## src/rtl/rtc_bcd_timekeeper.sv

```systemverilog
// BCD time-of-day counter (hh:mm:ss) driven by one clk-domain second divider.
// Optional alarm block is enabled with `define RTC_ALARM_EN.
//
// Ports:
//   clk, reset (async, active low)
//   run        : advance time and divider when 1, freeze both when 0
//   mode12     : 1 = 12-hour display on hour, 0 = 24-hour display
//   set_valid  : load strobe for set_hour/set_min/set_sec (BCD, 24h)
//   set_err    : one-cycle pulse when a load (or alarm set) is rejected
//   sec/min    : BCD seconds/minutes
//   hour       : BCD hours in display form
//   pm         : internal hour >= 12
//   sec_tick   : one-cycle pulse with each second advance
//   day_wrap   : one-cycle pulse on 23:59:59 -> 00:00:00
//   alarm_set, alarm_hour, alarm_min, alarm_ack, alarm_irq (RTC_ALARM_EN)

module rtc_bcd_timekeeper #(
    parameter int unsigned CLK_DIV    = 50000000,
    parameter logic [7:0]  SEC_START  = 8'h00,
    parameter logic [7:0]  MIN_START  = 8'h00,
    parameter logic [7:0]  HOUR_START = 8'h00
) (
    input  logic       clk,
    input  logic       reset,
    input  logic       run,
    input  logic       mode12,
    input  logic       set_valid,
    input  logic [7:0] set_hour,
    input  logic [7:0] set_min,
    input  logic [7:0] set_sec,
`ifdef RTC_ALARM_EN
    input  logic       alarm_set,
    input  logic [7:0] alarm_hour,
    input  logic [7:0] alarm_min,
    input  logic       alarm_ack,
    output logic       alarm_irq,
`endif
    output logic       set_err,
    output logic [7:0] sec,
    output logic [7:0] min,
    output logic [7:0] hour,
    output logic       pm,
    output logic       sec_tick,
    output logic       day_wrap
);

    localparam int DIV_W = (CLK_DIV > 1) ? $clog2(CLK_DIV) : 1;
    localparam logic [DIV_W-1:0] DIV_MAX = DIV_W'(CLK_DIV - 1);

    function automatic logic bcd_ok(input logic [7:0] v,
                                    input logic [3:0] hi_max);
        return (v[7:4] <= hi_max) && (v[3:0] <= 4'd9);
    endfunction

    function automatic logic hour_ok(input logic [7:0] v);
        return bcd_ok(v, 4'd2) && ((v[7:4] != 4'd2) || (v[3:0] <= 4'd3));
    endfunction

    logic [DIV_W-1:0] div_q;
    logic [7:0]       sec_q, min_q, hour_q;
    logic             tick;
    logic             load_ok, load_bad;

    assign tick     = run && (div_q == DIV_MAX);
    assign load_ok  = set_valid && bcd_ok(set_sec, 4'd5)
                      && bcd_ok(set_min, 4'd5) && hour_ok(set_hour);
    assign load_bad = set_valid && !load_ok;

    // Next time value, all digits in one step. A nibble at or above its
    // limit wraps to zero and carries, which also clears out-of-range
    // digits that came from start parameters.
    logic [7:0] nxt_sec, nxt_min, nxt_hour;
    logic       s_lo_w, s_hi_w, m_lo_w, m_hi_w, h_wrap, day_w;

    always_comb begin
        s_lo_w = sec_q[3:0] >= 4'd9;
        s_hi_w = s_lo_w && (sec_q[7:4] >= 4'd5);
        nxt_sec[3:0] = s_lo_w ? 4'd0 : sec_q[3:0] + 4'd1;
        nxt_sec[7:4] = !s_lo_w ? sec_q[7:4] :
                       (s_hi_w ? 4'd0 : sec_q[7:4] + 4'd1);

        m_lo_w = s_hi_w && (min_q[3:0] >= 4'd9);
        m_hi_w = m_lo_w && (min_q[7:4] >= 4'd5);
        nxt_min[3:0] = !s_hi_w ? min_q[3:0] :
                       (m_lo_w ? 4'd0 : min_q[3:0] + 4'd1);
        nxt_min[7:4] = !m_lo_w ? min_q[7:4] :
                       (m_hi_w ? 4'd0 : min_q[7:4] + 4'd1);

        h_wrap = (hour_q[7:4] > 4'd2)
                 || ((hour_q[7:4] == 4'd2) && (hour_q[3:0] >= 4'd3));
        nxt_hour = hour_q;
        if (m_hi_w) begin
            if (h_wrap)
                nxt_hour = 8'h00;
            else if (hour_q[3:0] >= 4'd9)
                nxt_hour = {hour_q[7:4] + 4'd1, 4'd0};
            else
                nxt_hour = {hour_q[7:4], hour_q[3:0] + 4'd1};
        end
        day_w = m_hi_w && h_wrap;
    end

`ifdef RTC_ALARM_EN
    logic [7:0] al_hour_q, al_min_q;
    logic       al_ok, al_bad, al_match;

    assign al_ok    = alarm_set && bcd_ok(alarm_min, 4'd5)
                      && hour_ok(alarm_hour);
    assign al_bad   = alarm_set && !al_ok;
    // Only a tick-driven advance can fire; a direct load never does.
    assign al_match = tick && !load_ok && (nxt_sec == 8'h00)
                      && (nxt_min == al_min_q) && (nxt_hour == al_hour_q);

    always_ff @(posedge clk or negedge reset) begin
        if (!reset) begin
            al_hour_q <= 8'h00;
            al_min_q  <= 8'h00;
            alarm_irq <= 1'b0;
        end else begin
            if (al_ok) begin
                al_hour_q <= alarm_hour;
                al_min_q  <= alarm_min;
            end
            if (al_match)
                alarm_irq <= 1'b1;
            else if (alarm_ack)
                alarm_irq <= 1'b0;
        end
    end
`else
    logic al_bad;
    assign al_bad = 1'b0;
`endif

    always_ff @(posedge clk or negedge reset) begin
        if (!reset) begin
            div_q    <= '0;
            sec_q    <= SEC_START;
            min_q    <= MIN_START;
            hour_q   <= HOUR_START;
            set_err  <= 1'b0;
            sec_tick <= 1'b0;
            day_wrap <= 1'b0;
        end else begin
            set_err  <= load_bad || al_bad;
            sec_tick <= 1'b0;
            day_wrap <= 1'b0;
            if (load_ok) begin
                // Load wins over a coincident tick, which is dropped.
                div_q  <= '0;
                sec_q  <= set_sec;
                min_q  <= set_min;
                hour_q <= set_hour;
            end else begin
                if (run)
                    div_q <= tick ? '0 : div_q + DIV_W'(1);
                if (tick) begin
                    sec_q    <= nxt_sec;
                    min_q    <= nxt_min;
                    hour_q   <= nxt_hour;
                    sec_tick <= 1'b1;
                    day_wrap <= day_w;
                end
            end
        end
    end

    // Display conversion from the internal 24h hour.
    logic [7:0] h_bin, d_bin;
    logic [3:0] d_lo;

    always_comb begin
        h_bin = {4'd0, hour_q[7:4]} * 8'd10 + {4'd0, hour_q[3:0]};
        pm    = h_bin >= 8'd12;
        if (h_bin == 8'd0)
            d_bin = 8'd12;
        else if (h_bin > 8'd12)
            d_bin = h_bin - 8'd12;
        else
            d_bin = h_bin;
        d_lo = (d_bin >= 8'd10) ? 4'(d_bin - 8'd10) : d_bin[3:0];
        if (mode12)
            hour = {(d_bin >= 8'd10) ? 4'd1 : 4'd0, d_lo};
        else
            hour = hour_q;
    end

    assign sec = sec_q;
    assign min = min_q;

endmodule
```

## config.mk

```make
export PLATFORM = ihp-sg13g2
export DESIGN_NAME = rtc_bcd_timekeeper
export DESIGN_NICKNAME = d
export VERILOG_FILES = /design/src/rtl/rtc_bcd_timekeeper.sv
export SDC_FILE = /design/constraint.sdc
export NUM_CORES = 1
export LEC_CHECK = 0
export BUFFER_PORTS_ARGS = -buffer_cell sg13g2_buf_2
export CORE_MARGIN = 20
export CORE_UTILIZATION = 50
export CTS_BUF_LIST = sg13g2_buf_4 sg13g2_buf_8
export DETAILED_ROUTE_END_ITERATION = 8
export GPL_TIMING_DRIVEN = 0
export PLACE_DENSITY = 0.86
export SYNTH_ARGS = -nofsm -noshare
export SYNTH_HDL_FRONTEND = slang
export SYNTH_SLANG_ARGS = --single-unit
```

## constraint.sdc

```tcl
create_clock -name clk -period 1.3 [get_ports clk]
set_input_delay 0.26 -clock clk [delete_from_list [all_inputs] [get_ports clk]]
set_output_delay 0.26 -clock clk [all_outputs]
set_load 0.01 [all_outputs]
```

==> impl_metrics.prom, run 1 <==
# TYPE chip_impl_metric gauge
chip_impl_info{name="synth_largest_area_cell",value="dfrbpq_1"} 1
chip_impl_metric{name="synthesis.yosys.warnings",unit=""} 1
chip_impl_metric{name="power_frac_seq",unit="%"} 67.2
chip_impl_info{name="rsz0062_at_grt",value="true"} 1
chip_impl_metric{name="finClkSkew",unit="ns"} 0.01444
chip_impl_metric{name="worst_ir_drop_vdd",unit="V"} 0.005248
chip_impl_info{name="hold_start",value="set_valid"} 1
chip_impl_info{name="timing.hold.worst_endpoint",value="set_err"} 1
chip_impl_metric{name="synth.ff_latch_count",unit=""} 51
chip_impl_metric{name="global_route.usage.metal2",unit="%"} 26.56
chip_impl_metric{name="layout_setup_ws",unit="ns"} -0.3393
chip_impl_info{name="worst_setup_path_end_kind",value="register"} 1
chip_impl_metric{name="global_route.usage.metal3",unit="%"} 13.13
chip_impl_metric{name="initial_core_util",unit="%"} 52.59
chip_impl_metric{name="tns",unit="ns"} -8.704
chip_impl_metric{name="io_buffer_count",unit=""} 52
chip_impl_metric{name="synth_top_cell_area_share",unit="%"} 43.69
chip_impl_metric{name="via_density",unit=""} 7.273
chip_impl_metric{name="finalCritPeriodShare",unit="%"} 126.1
chip_impl_metric{name="y_dimension_of_the_die",unit="um"} 147.0
chip_impl_info{name="global_route.peak_usage_layer",value="Metal2"} 1
chip_impl_metric{name="post_synth.cell_area_avg",unit="um2"} 14.59
chip_impl_metric{name="rows",unit=""} 27
chip_impl_metric{name="remaining_drc_errors",unit=""} 0
chip_impl_metric{name="cts_buffer_depth",unit=""} 2
chip_impl_metric{name="grt_util_all_layers",unit="%"} 9.783
chip_impl_metric{name="switching_share",unit="%"} 21.10
chip_impl_metric{name="power.clock.fraction",unit="%"} 18.4
chip_impl_metric{name="antenna_cells_inserted",unit=""} 0
chip_impl_metric{name="timing.reg2reg.setup_slack",unit="ns"} -0.34
chip_impl_metric{name="die-area",unit="um2"} 21590
chip_impl_metric{name="timing.fmax",unit="GHz"} 0.6100
chip_impl_metric{name="cts_num_sinks",unit=""} 51
chip_impl_metric{name="timing_worst_slew_pin_value",unit="ns"} 0.2865
chip_impl_metric{name="final_max_slew_viol_count",unit=""} 0
chip_impl_info{name="setup.worst_path.class",value="register to register"} 1
chip_impl_metric{name="postRouteAntennaNets",unit=""} 0
chip_impl_metric{name="timing.critical_path.fanout_max",unit=""} 8
chip_impl_metric{name="grt_first_pass_wirelength",unit="um"} 23920
chip_impl_metric{name="p_total",unit="uW"} 3563
chip_impl_metric{name="layout_min_cycle_time",unit="ns"} 1.639
chip_impl_metric{name="fp.coreArea",unit="um2"} 10880
chip_impl_metric{name="die_x",unit="um"} 147.0
chip_impl_metric{name="grt_start_max_net_pins",unit=""} 9
chip_impl_info{name="synth_common_cells",value="o21ai_1 (59), dfrbpq_1 (51), nor2_1 (39), nand2_1 (32), nor3_1 (21)"} 1
chip_impl_metric{name="power_per_cell_area",unit="nW/um2"} 439.6
chip_impl_metric{name="drive_gt1_share",unit="%"} 29.93
chip_impl_metric{name="routabilityCongestion",unit=""} 0.5447
chip_impl_metric{name="cp.arrival",unit="ns"} 1.76
chip_impl_info{name="rr_endpoint",value="min[2]"} 1
chip_impl_metric{name="num_tap_cells",unit=""} 0
chip_impl_metric{name="antenna_found_initial",unit=""} 0
chip_impl_metric{name="hold_slack",unit="ns"} 0.1917
chip_impl_metric{name="cp.required",unit="ns"} 1.43
chip_impl_metric{name="timing.reg2reg.worst_path_depth",unit=""} 11
chip_impl_metric{name="syn2layout_area_growth",unit="%"} 41.75
chip_impl_metric{name="cts_made_buffers",unit=""} 9
chip_impl_metric{name="metal4_usage",unit="%"} 1.332
chip_impl_metric{name="postRouteWirelength",unit="um"} 18650
chip_impl_metric{name="fanout_violations",unit=""} 0
chip_impl_metric{name="final_setup_viols",unit=""} 51
chip_impl_info{name="worstSetupStartpointType",value="register"} 1
chip_impl_metric{name="wl_per_cell",unit="um"} 32.84
chip_impl_info{name="clock-root-buffer",value="buf_4"} 1
chip_impl_info{name="worstHoldPathType",value="input pin to register"} 1
chip_impl_metric{name="final.fill_count",unit=""} 405
chip_impl_info{name="cts_tree",value="built"} 1
chip_impl_metric{name="share_comb_of_total_power",unit="%"} 14.4
chip_impl_metric{name="post_synthesis_cells",unit=""} 392
chip_impl_metric{name="via_count_of_the_first_global_routing_pass",unit=""} 3576
chip_impl_metric{name="p_sw",unit="uW"} 751.9
chip_impl_metric{name="drt_iter0_drcs",unit=""} 575
chip_impl_metric{name="detailedRoute.firstPassIterationCount",unit=""} 4
chip_impl_metric{name="io_pins",unit=""} 57
chip_impl_metric{name="syn-cell-area",unit="um2"} 5719
chip_impl_metric{name="power.static_leakage",unit="uW"} 0.2561
chip_impl_metric{name="synthDistinctLibCells",unit=""} 33
chip_impl_metric{name="cap_violations",unit=""} 0
chip_impl_metric{name="global_route.overflow_total",unit=""} 0
chip_impl_metric{name="clkTransAtPathRegs",unit="ns"} 0.05
chip_impl_metric{name="yosysSeqAreaShare",unit="%"} 43.69
chip_impl_metric{name="final_net_count",unit=""} 594
chip_impl_info{name="synthFlopType",value="dfrbpq_1"} 1
chip_impl_info{name="crit-reg2reg-launch",value="div_q[0]"} 1
chip_impl_metric{name="insertion_delay",unit="ns"} 0.25
chip_impl_info{name="status",value="finished, violations left"} 1
chip_impl_metric{name="cts_hold_repair.buffers",unit=""} 0
chip_impl_metric{name="detailed_place_hpwl",unit="um"} 9955
chip_impl_metric{name="htreeDepth",unit=""} 3
chip_impl_metric{name="max_slew_margin",unit="%"} 88.57
chip_impl_info{name="synth_top_cells_by_area",value="dfrbpq_1 (44%), o21ai_1 (9.4%), nor2_1 (4.9%)"} 1
chip_impl_metric{name="dr_total_vias",unit=""} 4131
chip_impl_info{name="failed_checks",value="negative setup slack"} 1
chip_impl_metric{name="final-hold-violation-count",unit=""} 0
chip_impl_metric{name="seq_area",unit="um2"} 2533
chip_impl_metric{name="cell_internal_pwr",unit="uW"} 2811
chip_impl_info{name="synth_most_common_cell",value="o21ai_1"} 1
chip_impl_metric{name="area_occupied_by_multi_input_gates",unit="um2"} 3083
chip_impl_metric{name="hold_depth",unit=""} 2
metrics by stage:
step / cell area [um2] / std cells / util, % / setup WS [ns]
floorplan: 5728 / 393 / - / -0.03632
global placement: 6200 / 445 / 57.01 / -0.3447
detailed placement: 6389 / 471 / 58.74 / -0.9211
CTS: 7484 / 532 / 68.82 / -0.2693
global route: 8107 / 568 / 74.54 / -0.4459
finish: 8107 / 568 / 74.54 / -0.3393
sequential cells by signal, summed over array words and instances (netlist names):
register  flops
div_q        26
set_err       1
hour_q        6
day_wrap      1
min           8
sec           8
sec_tick      1
per-layer routing:
| metal | part of all wire [%] | wire [um] |
|---|---|---|
| Metal5 | 0.35 | 66 |
| Metal4 | 14 | 2624 |
| Metal3 | 38 | 7035 |
| Metal2 | 48 | 8926 |
repair_timing:
action / CTS / global route
pin swaps: 38 / 52
setup endpoints to repair: 57 / 52
setup buffers: 55 / 44
resized for setup: 103 / 52
cell families after synthesis:
family | count (synthesis) | share of synthesized area, %
flip-flops | 51 | 43.69
AO/OA/AOI/OAI | 99 | 16.94
XOR/XNOR | 21 | 5.330
buffers and inverters | 39 | 4.918
multiplexers | 2 | 0.6346
AND/OR/NAND/NOR | 179 | 28.37
other | 1 | 0.1269
area by class of cell:
cell class / instances / area share, %
tie: 2 / 0.1791
buffer: 20 / 4.409
timing repair buffer: 163 / 22.92
inverter: 17 / 1.276
sequential: 51 / 31.24
clock inverter: 5 / 0.3357
multi-input combinational: 301 / 38.03
clock buffer: 9 / 1.611
power by group through the flow:
| stage | Sequential [uW] | Clock (uW) | Combinational, uW |
|---|---|---|---|
| 2_1_floorplan | 2410 | 0 | 221 |
| 3_3_place_gp | 2420 | 0 | 333 |
| 3_5_place_dp | 2420 | 0 | 359 |
| 4_1_cts | 2390 | 635 | 437 |
| 5_1_grt | 2400 | 713 | 555 |
| 6_report | 2390 | 656 | 514 |
worst max-delay path, stage by stage, from the launching register on:
cell and delay [ns]:
dfrbpq_2 0.20, nand4_1 0.18, buf_1 0.12, nor4_2 0.16
buf_1 0.11, and4_1 0.18, buf_8 0.12, buf_8 0.07
a21oi_2 0.07, buf_8 0.10, o21ai_1 0.14, o21ai_1 0.08
worst max-delay path by stage:
stage                startpoint         to
CTS                   hour_q[1]    hour[1]
detailed placement  set_hour[2]    set_err
finish                 div_q[0]     min[2]
floorplan              div_q[0]  hour_q[3]
global route          hour_q[1]    hour[1]
global placement    set_hour[1]    set_err
placed cells by master (no fill, tap or decap), drive strengths merged:
cell type,instances
nor3,22
nand4,12
or2,5
or3,6
and4,4
o21ai,59
buf,192
and3,3
nor2,39
a21oi,21
a221oi,3
nand2,32
xor2,12
inv,22
nand3b,3
xnor2,9
nand3,16
dfrbpq,51
mux2,2
tielo,2
and2,12
a22oi,11
a21o,5
or4,1
nand2b,4
nor2b,11
nor4,9
Note: power is estimated with default switching activity, not from simulation.
==> inputs of run 2 (changes only) <==
Settings changed: BUFFER_PORTS_ARGS -buffer_cell sg13g2_buf_2 to -buffer_cell sg13g2_buf_1, CTS_CLUSTER_SIZE from default to 8.
==> impl_metrics.prom, run 2 (same netlist as run 1, synthesis figures left out) <==
# TYPE chip_impl_metric gauge
chip_impl_metric{name="insertion_delay",unit="ns"} 0.26
chip_impl_metric{name="htreeDepth",unit=""} 3
chip_impl_metric{name="timing.reg2reg.worst_path_depth",unit=""} 10
chip_impl_metric{name="remaining_drc_errors",unit=""} 0
chip_impl_info{name="failed_checks",value="negative setup slack"} 1
chip_impl_info{name="largest_register",value="div_q"} 1
chip_impl_metric{name="max_slew_margin",unit="%"} 87.08
chip_impl_metric{name="power.static_leakage",unit="uW"} 0.2616
chip_impl_metric{name="detail_route.wirelength.metal2",unit="um"} 8519
chip_impl_info{name="timing.hold.worst_endpoint",value="sec[0]"} 1
chip_impl_metric{name="cts_hold_repair.buffers",unit=""} 0
chip_impl_metric{name="switching_share",unit="%"} 21.63
chip_impl_metric{name="p_sw",unit="uW"} 774.9
chip_impl_metric{name="drt_iter0_drcs",unit=""} 621
chip_impl_info{name="status",value="finished, violations left"} 1
chip_impl_info{name="worst_setup_path_end_kind",value="primary output"} 1
chip_impl_metric{name="detailed_place_hpwl",unit="um"} 10150
chip_impl_metric{name="metal3_wirelength",unit="um"} 7309
chip_impl_info{name="rr_endpoint",value="min[6]"} 1
chip_impl_metric{name="hold_depth",unit=""} 3
chip_impl_metric{name="io_buffer_count",unit=""} 52
chip_impl_metric{name="placedInstanceArea",unit="um2"} 6294
chip_impl_metric{name="global_route.usage.metal3",unit="%"} 13.04
chip_impl_metric{name="detailedRoute.firstPassIterationCount",unit=""} 5
chip_impl_metric{name="place_ws",unit="ns"} -0.8929
chip_impl_metric{name="power.clock.fraction",unit="%"} 18.5
chip_impl_metric{name="metal4_usage",unit="%"} 1.182
chip_impl_info{name="crit-reg2reg-launch",value="div_q[0]"} 1
chip_impl_metric{name="timing.fmax",unit="GHz"} 0.5911
chip_impl_metric{name="antenna_cells_inserted",unit=""} 0
chip_impl_metric{name="finClkSkew",unit="ns"} 0.01844
chip_impl_info{name="layout.cells.most_common",value="buf_1"} 1
chip_impl_metric{name="share_comb_of_total_power",unit="%"} 14.7
chip_impl_metric{name="cp.arrival",unit="ns"} 1.43
chip_impl_metric{name="global_route.usage.metal2",unit="%"} 25.55
chip_impl_metric{name="grt_util_all_layers",unit="%"} 9.508
chip_impl_info{name="crit_path_start",value="hour_q[1]"} 1
chip_impl_metric{name="layout_setup_ws",unit="ns"} -0.3918
chip_impl_metric{name="critical-path-max-stage-delay",unit="ns"} 0.23
chip_impl_metric{name="power_per_cell_area",unit="nW/um2"} 444.8
chip_impl_metric{name="syn2layout_area_growth",unit="%"} 40.86
chip_impl_info{name="hold_start",value="set_sec[0]"} 1
chip_impl_metric{name="cap_violations",unit=""} 0
chip_impl_metric{name="routabilityCongestion",unit=""} 0.5454
chip_impl_metric{name="grt_start_max_net_pins",unit=""} 9
chip_impl_info{name="cp_slowest_cell",value="dfrbpq_2"} 1
chip_impl_metric{name="io_pins",unit=""} 57
chip_impl_metric{name="largest_register_ffs",unit=""} 26
chip_impl_metric{name="finalCritPeriodShare",unit="%"} 130.1
chip_impl_metric{name="wl_per_cell",unit="um"} 33.40
chip_impl_metric{name="final-hold-violation-count",unit=""} 0
chip_impl_info{name="worstSetupStartpointType",value="register"} 1
chip_impl_metric{name="power_frac_seq",unit="%"} 66.9
chip_impl_metric{name="cts_num_sinks",unit=""} 51
chip_impl_metric{name="drive_gt1_share",unit="%"} 22.90
chip_impl_metric{name="grt_first_pass_wirelength",unit="um"} 23220
chip_impl_metric{name="dr_total_vias",unit=""} 4137
chip_impl_info{name="layout.cells.most_common_list",value="buf_1 (114), o21ai_1 (59), nor2_1 (32)"} 1
chip_impl_metric{name="clkTransAtPathRegs",unit="ns"} 0.07
chip_impl_metric{name="cts_made_buffers",unit=""} 9
chip_impl_metric{name="global_route.overflow_total",unit=""} 0
chip_impl_info{name="critical-path-top-delay-family",value="compound AO/OA/AOI/OAI gates"} 1
chip_impl_metric{name="cell_internal_pwr",unit="uW"} 2808
chip_impl_metric{name="cp.required",unit="ns"} 1.04
chip_impl_info{name="global_route.peak_usage_layer",value="Metal2"} 1
chip_impl_metric{name="hold_slack",unit="ns"} 0.1763
chip_impl_info{name="rsz0062_at_grt",value="true"} 1
chip_impl_metric{name="timing.reg2reg.setup_slack",unit="ns"} -0.24
chip_impl_metric{name="final_max_slew_viol_count",unit=""} 0
chip_impl_metric{name="p_total",unit="uW"} 3583
chip_impl_metric{name="worst_ir_drop_vdd",unit="V"} 0.008449
chip_impl_metric{name="die_x",unit="um"} 147.0
chip_impl_metric{name="fanout_violations",unit=""} 0
chip_impl_metric{name="critical_path.n_buffers_inverters",unit=""} 3
chip_impl_info{name="worstHoldPathType",value="input pin to register"} 1
chip_impl_metric{name="final_net_count",unit=""} 585
chip_impl_metric{name="timing_worst_slew_pin_value",unit="ns"} 0.3240
chip_impl_info{name="clock-root-buffer",value="buf_4"} 1
chip_impl_metric{name="initial_core_util",unit="%"} 52.59
chip_impl_metric{name="postLayoutCellArea",unit="um2"} 8056
chip_impl_metric{name="rows",unit=""} 27
chip_impl_metric{name="layout.core_utilization",unit="%"} 74.07
chip_impl_metric{name="postRouteAntennaNets",unit=""} 0
chip_impl_metric{name="die-area",unit="um2"} 21590
chip_impl_info{name="cts_tree",value="built"} 1
chip_impl_metric{name="antenna_found_initial",unit=""} 0
chip_impl_metric{name="wl_metal4",unit="um"} 2775
chip_impl_info{name="setup.worst_path.class",value="register to primary output"} 1
chip_impl_metric{name="via_count_of_the_first_global_routing_pass",unit=""} 3455
chip_impl_metric{name="timing.critical_path.fanout_max",unit=""} 4
chip_impl_metric{name="final_setup_viols",unit=""} 50
chip_impl_metric{name="layout_min_cycle_time",unit="ns"} 1.692
chip_impl_metric{name="fp.coreArea",unit="um2"} 10880
chip_impl_metric{name="num_tap_cells",unit=""} 0
chip_impl_metric{name="via_density",unit=""} 7.401
chip_impl_metric{name="y_dimension_of_the_die",unit="um"} 147.0
chip_impl_info{name="worstPathCellList",value="buf_8 > nand2_2 > a22oi_1 > o21ai_1 > a221oi_1 > buf_2 > nand4_1 > nand4_1 > buf_2"} 1
chip_impl_metric{name="postRouteWirelength",unit="um"} 18670
chip_impl_metric{name="cts_buffer_depth",unit=""} 2
==> run 2: cell types whose count changed in the layout (fill, tap and decap cells not counted), sizes merged <==
cell  change
buf       -9
==> run 2: what timing repair did <==
action	CTS	global route
resized for setup	117	63
pin swaps	44	44
setup buffers	55	34
setup endpoints to repair	57	52
==> run 2: per-layer routing <==
layer	vias to the layer above	share of wire [%]
Metal1	1757	-
Metal4	12	15
Metal2	1931	46
Metal3	437	39
Metal5	-	0.36
==> run 2: power by group through the flow <==
| stage | sequential [uW] | clock (uW) | combinational [uW] |
|---|---|---|---|
| after floorplan | 2410 | 0 | 221 |
| after global placement | 2420 | 0 | 317 |
| after CTS | 2390 | 631 | 449 |
| after global routing | 2410 | 726 | 561 |
| after detailed placement | 2420 | 0 | 351 |
| final | 2400 | 661 | 526 |
==> run 2: cell type report <==
type	instances	area (um2)
fillers	400	2820
tie cells	2	14.52
plain buffers	20	332.0
flip-flops and latches	51	2537
clock buffers	9	130.6
inverters	17	127.0
repair buffers	154	1802
multi-input cells	301	3086
clock inverters	5	27.22
==> run 2: worst max path at each step <==
stage | to | cells past startpoint | slack, ns
after global routing | hour[1] | 9 | -0.50
after global placement | div_q[21] | 1 | -0.42
after floorplan | hour_q[3] | 8 | -0.04
after detailed placement | set_err | 13 | -0.89
after CTS | hour[1] | 9 | -0.33
final | hour[1] | 9 | -0.39
==> run 2: stage by stage <==
stage / TNS, ns / std cells
final: -6.195 / 559
after global routing: -8.518 / 559
after CTS: -1.909 / 532
after detailed placement: -32.58 / 471
after global placement: -35.17 / 445
after floorplan: -0.2227 / 393
==> run 2: tightest hold or removal path: cells and delay by family <==
kind	cells	cell delay, ns
AO/OA/AOI/OAI	1	0.04
buffers and inverters	1	0.05
AND/OR/NAND/NOR	1	0.03
==> inputs of run 3 (changes only) <==
Settings changed: PLACE_DENSITY 0.86 to 0.76.
==> impl_metrics.prom, run 3 (same netlist as run 1, synthesis figures left out) <==
# TYPE chip_impl_metric gauge
chip_impl_metric{name="largest_register_ffs",unit=""} 26
chip_impl_metric{name="die-area",unit="um2"} 21590
chip_impl_metric{name="final_net_count",unit=""} 577
chip_impl_metric{name="detail_route.wirelength.metal2",unit="um"} 7539
chip_impl_metric{name="global_route.overflow_total",unit=""} 0
chip_impl_metric{name="fp.coreArea",unit="um2"} 10880
chip_impl_metric{name="cts_num_sinks",unit=""} 51
chip_impl_metric{name="finClkSkew",unit="ns"} 0.009019
chip_impl_info{name="worstSetupStartpointType",value="register"} 1
chip_impl_info{name="cts_tree",value="built"} 1
chip_impl_metric{name="timing_worst_slew_pin_value",unit="ns"} 0.3191
chip_impl_info{name="worstHoldPathType",value="input pin to register"} 1
chip_impl_metric{name="io_pins",unit=""} 57
chip_impl_metric{name="wl_per_cell",unit="um"} 26.33
chip_impl_metric{name="remaining_drc_errors",unit=""} 0
chip_impl_metric{name="cp.arrival",unit="ns"} 1.29
chip_impl_metric{name="via_density",unit=""} 6.521
chip_impl_metric{name="place_ws",unit="ns"} -0.8966
chip_impl_metric{name="postRouteAntennaNets",unit=""} 0
chip_impl_metric{name="final_setup_viols",unit=""} 39
chip_impl_metric{name="die_x",unit="um"} 147.0
chip_impl_metric{name="syn2layout_area_growth",unit="%"} 37.18
chip_impl_metric{name="layout_min_cycle_time",unit="ns"} 1.551
chip_impl_metric{name="power.static_leakage",unit="uW"} 0.2549
chip_impl_info{name="layout.cells.most_common_list",value="buf_1 (110), o21ai_1 (59), nor2_1 (32)"} 1
chip_impl_metric{name="postRouteWirelength",unit="um"} 14510
chip_impl_info{name="rr_endpoint",value="hour_q[5]"} 1
chip_impl_metric{name="cp.required",unit="ns"} 1.04
chip_impl_metric{name="detailed_place_hpwl",unit="um"} 9618
chip_impl_metric{name="grt_util_all_layers",unit="%"} 8.635
chip_impl_metric{name="antenna_found_initial",unit=""} 0
chip_impl_metric{name="layout_setup_ws",unit="ns"} -0.2512
chip_impl_metric{name="grt_start_max_net_pins",unit=""} 9
chip_impl_metric{name="hold_depth",unit=""} 3
chip_impl_info{name="largest_register",value="div_q"} 1
chip_impl_metric{name="dr_total_vias",unit=""} 3593
chip_impl_metric{name="drive_gt1_share",unit="%"} 22.50
chip_impl_metric{name="routabilityCongestion",unit=""} 0.5347
chip_impl_metric{name="y_dimension_of_the_die",unit="um"} 147.0
chip_impl_metric{name="timing.reg2reg.setup_slack",unit="ns"} -0.17
chip_impl_info{name="setup.worst_path.class",value="register to primary output"} 1
chip_impl_metric{name="max_slew_margin",unit="%"} 87.27
chip_impl_metric{name="insertion_delay",unit="ns"} 0.24
chip_impl_metric{name="fanout_violations",unit=""} 0
chip_impl_info{name="hold_start",value="set_sec[0]"} 1
chip_impl_metric{name="grt_first_pass_wirelength",unit="um"} 21310
chip_impl_metric{name="hold_slack",unit="ns"} 0.1965
chip_impl_metric{name="initial_core_util",unit="%"} 52.59
chip_impl_info{name="clock-root-buffer",value="buf_4"} 1
chip_impl_metric{name="cap_violations",unit=""} 0
chip_impl_metric{name="worst_ir_drop_vdd",unit="V"} 0.005014
chip_impl_metric{name="layout.core_utilization",unit="%"} 72.14
chip_impl_metric{name="p_total",unit="uW"} 3525
chip_impl_metric{name="wl_metal4",unit="um"} 1006
chip_impl_metric{name="finalCritPeriodShare",unit="%"} 119.3
chip_impl_metric{name="htreeDepth",unit=""} 3
chip_impl_metric{name="antenna_cells_inserted",unit=""} 0
chip_impl_metric{name="io_buffer_count",unit=""} 52
chip_impl_metric{name="via_count_of_the_first_global_routing_pass",unit=""} 3339
chip_impl_metric{name="timing.critical_path.fanout_max",unit=""} 3
chip_impl_info{name="rsz0062_at_grt",value="true"} 1
chip_impl_metric{name="timing.fmax",unit="GHz"} 0.6447
chip_impl_info{name="failed_checks",value="negative setup slack"} 1
chip_impl_metric{name="final_max_slew_viol_count",unit=""} 0
chip_impl_metric{name="detailedRoute.firstPassIterationCount",unit=""} 4
chip_impl_metric{name="clkTransAtPathRegs",unit="ns"} 0.06
chip_impl_metric{name="final-hold-violation-count",unit=""} 0
chip_impl_metric{name="timing.reg2reg.worst_path_depth",unit=""} 8
chip_impl_metric{name="drt_iter0_drcs",unit=""} 289
chip_impl_metric{name="cts_hold_repair.buffers",unit=""} 0
chip_impl_metric{name="metal3_wirelength",unit="um"} 5962
chip_impl_info{name="crit-reg2reg-launch",value="div_q[11]"} 1
chip_impl_metric{name="num_tap_cells",unit=""} 0
chip_impl_metric{name="cts_made_buffers",unit=""} 9
chip_impl_metric{name="power_per_cell_area",unit="nW/um2"} 449.3
chip_impl_metric{name="rows",unit=""} 27
chip_impl_info{name="layout.cells.most_common",value="buf_1"} 1
chip_impl_info{name="timing.hold.worst_endpoint",value="sec[0]"} 1
chip_impl_info{name="status",value="finished, violations left"} 1
chip_impl_metric{name="cts_buffer_depth",unit=""} 2
chip_impl_info{name="worst_setup_path_end_kind",value="primary output"} 1
run 3: per-stage QoR:
stage	setup TNS, ns	instances	instance area [um2]
finish	-4.440	551	7845
global route	-7.848	551	7845
CTS	-1.628	531	7370
detailed placement	-32.48	472	6301
global placement	-35.93	445	6105
floorplan	-0.2227	393	5728
run 3: routing by layer:
layer / track usage (%) / vias up / share of wire [%]
Metal5: 0 / - / 0
Metal4: 0.1719 / 0 / 6.9
Metal3: 12.95 / 196 / 41
Metal2: 22.65 / 1662 / 52
Metal1: - / 1735 / -
run 3: worst max-delay path by stage:
stage | startpoint | end | slack [ns]
finish | hour_q[1] | hour[3] | -0.25
global placement | reset | div_q[10] | -0.44
detailed placement | set_hour[2] | div_q[6] | -0.90
floorplan | div_q[0] | hour_q[3] | -0.04
CTS | hour_q[1] | hour[1] | -0.23
global route | hour_q[1] | hour[1] | -0.36
run 3: critical path: stages, from the launching register on:
cell	delay, ns
dfrbpq_2	0.21
buf_8	0.08
buf_16	0.07
buf_1	0.10
buf_16	0.09
nor2_2	0.06
buf_2	0.09
xnor2_1	0.08
a21oi_1	0.08
o21ai_1	0.09
buf_2	0.10
run 3: what timing repair did:
item	CTS	global route
pin swaps	37	40
setup endpoints to repair	57	53
setup buffers	46	22
cloned	0	0
resized for setup	112	42
run 3: cell type report:
cell class                      instances  area [um2]
Tie cell                                2       14.52
Clock buffer                            9       130.6
Clock inverter                          5       27.22
Timing Repair Buffer                  145        1653
Multi-Input combinational cell        301        3095
Inverter                               17       108.9
Sequential cell                        51        2537
Fill cell                             478        3030
Buffer                                 21       279.4
run 3: power by group:
part           total, uW  internal [uW]  switching [uW]
registers           2390           2320            76.5
clock network        633            267             365
logic                498            232             266
total               3530           2820             707
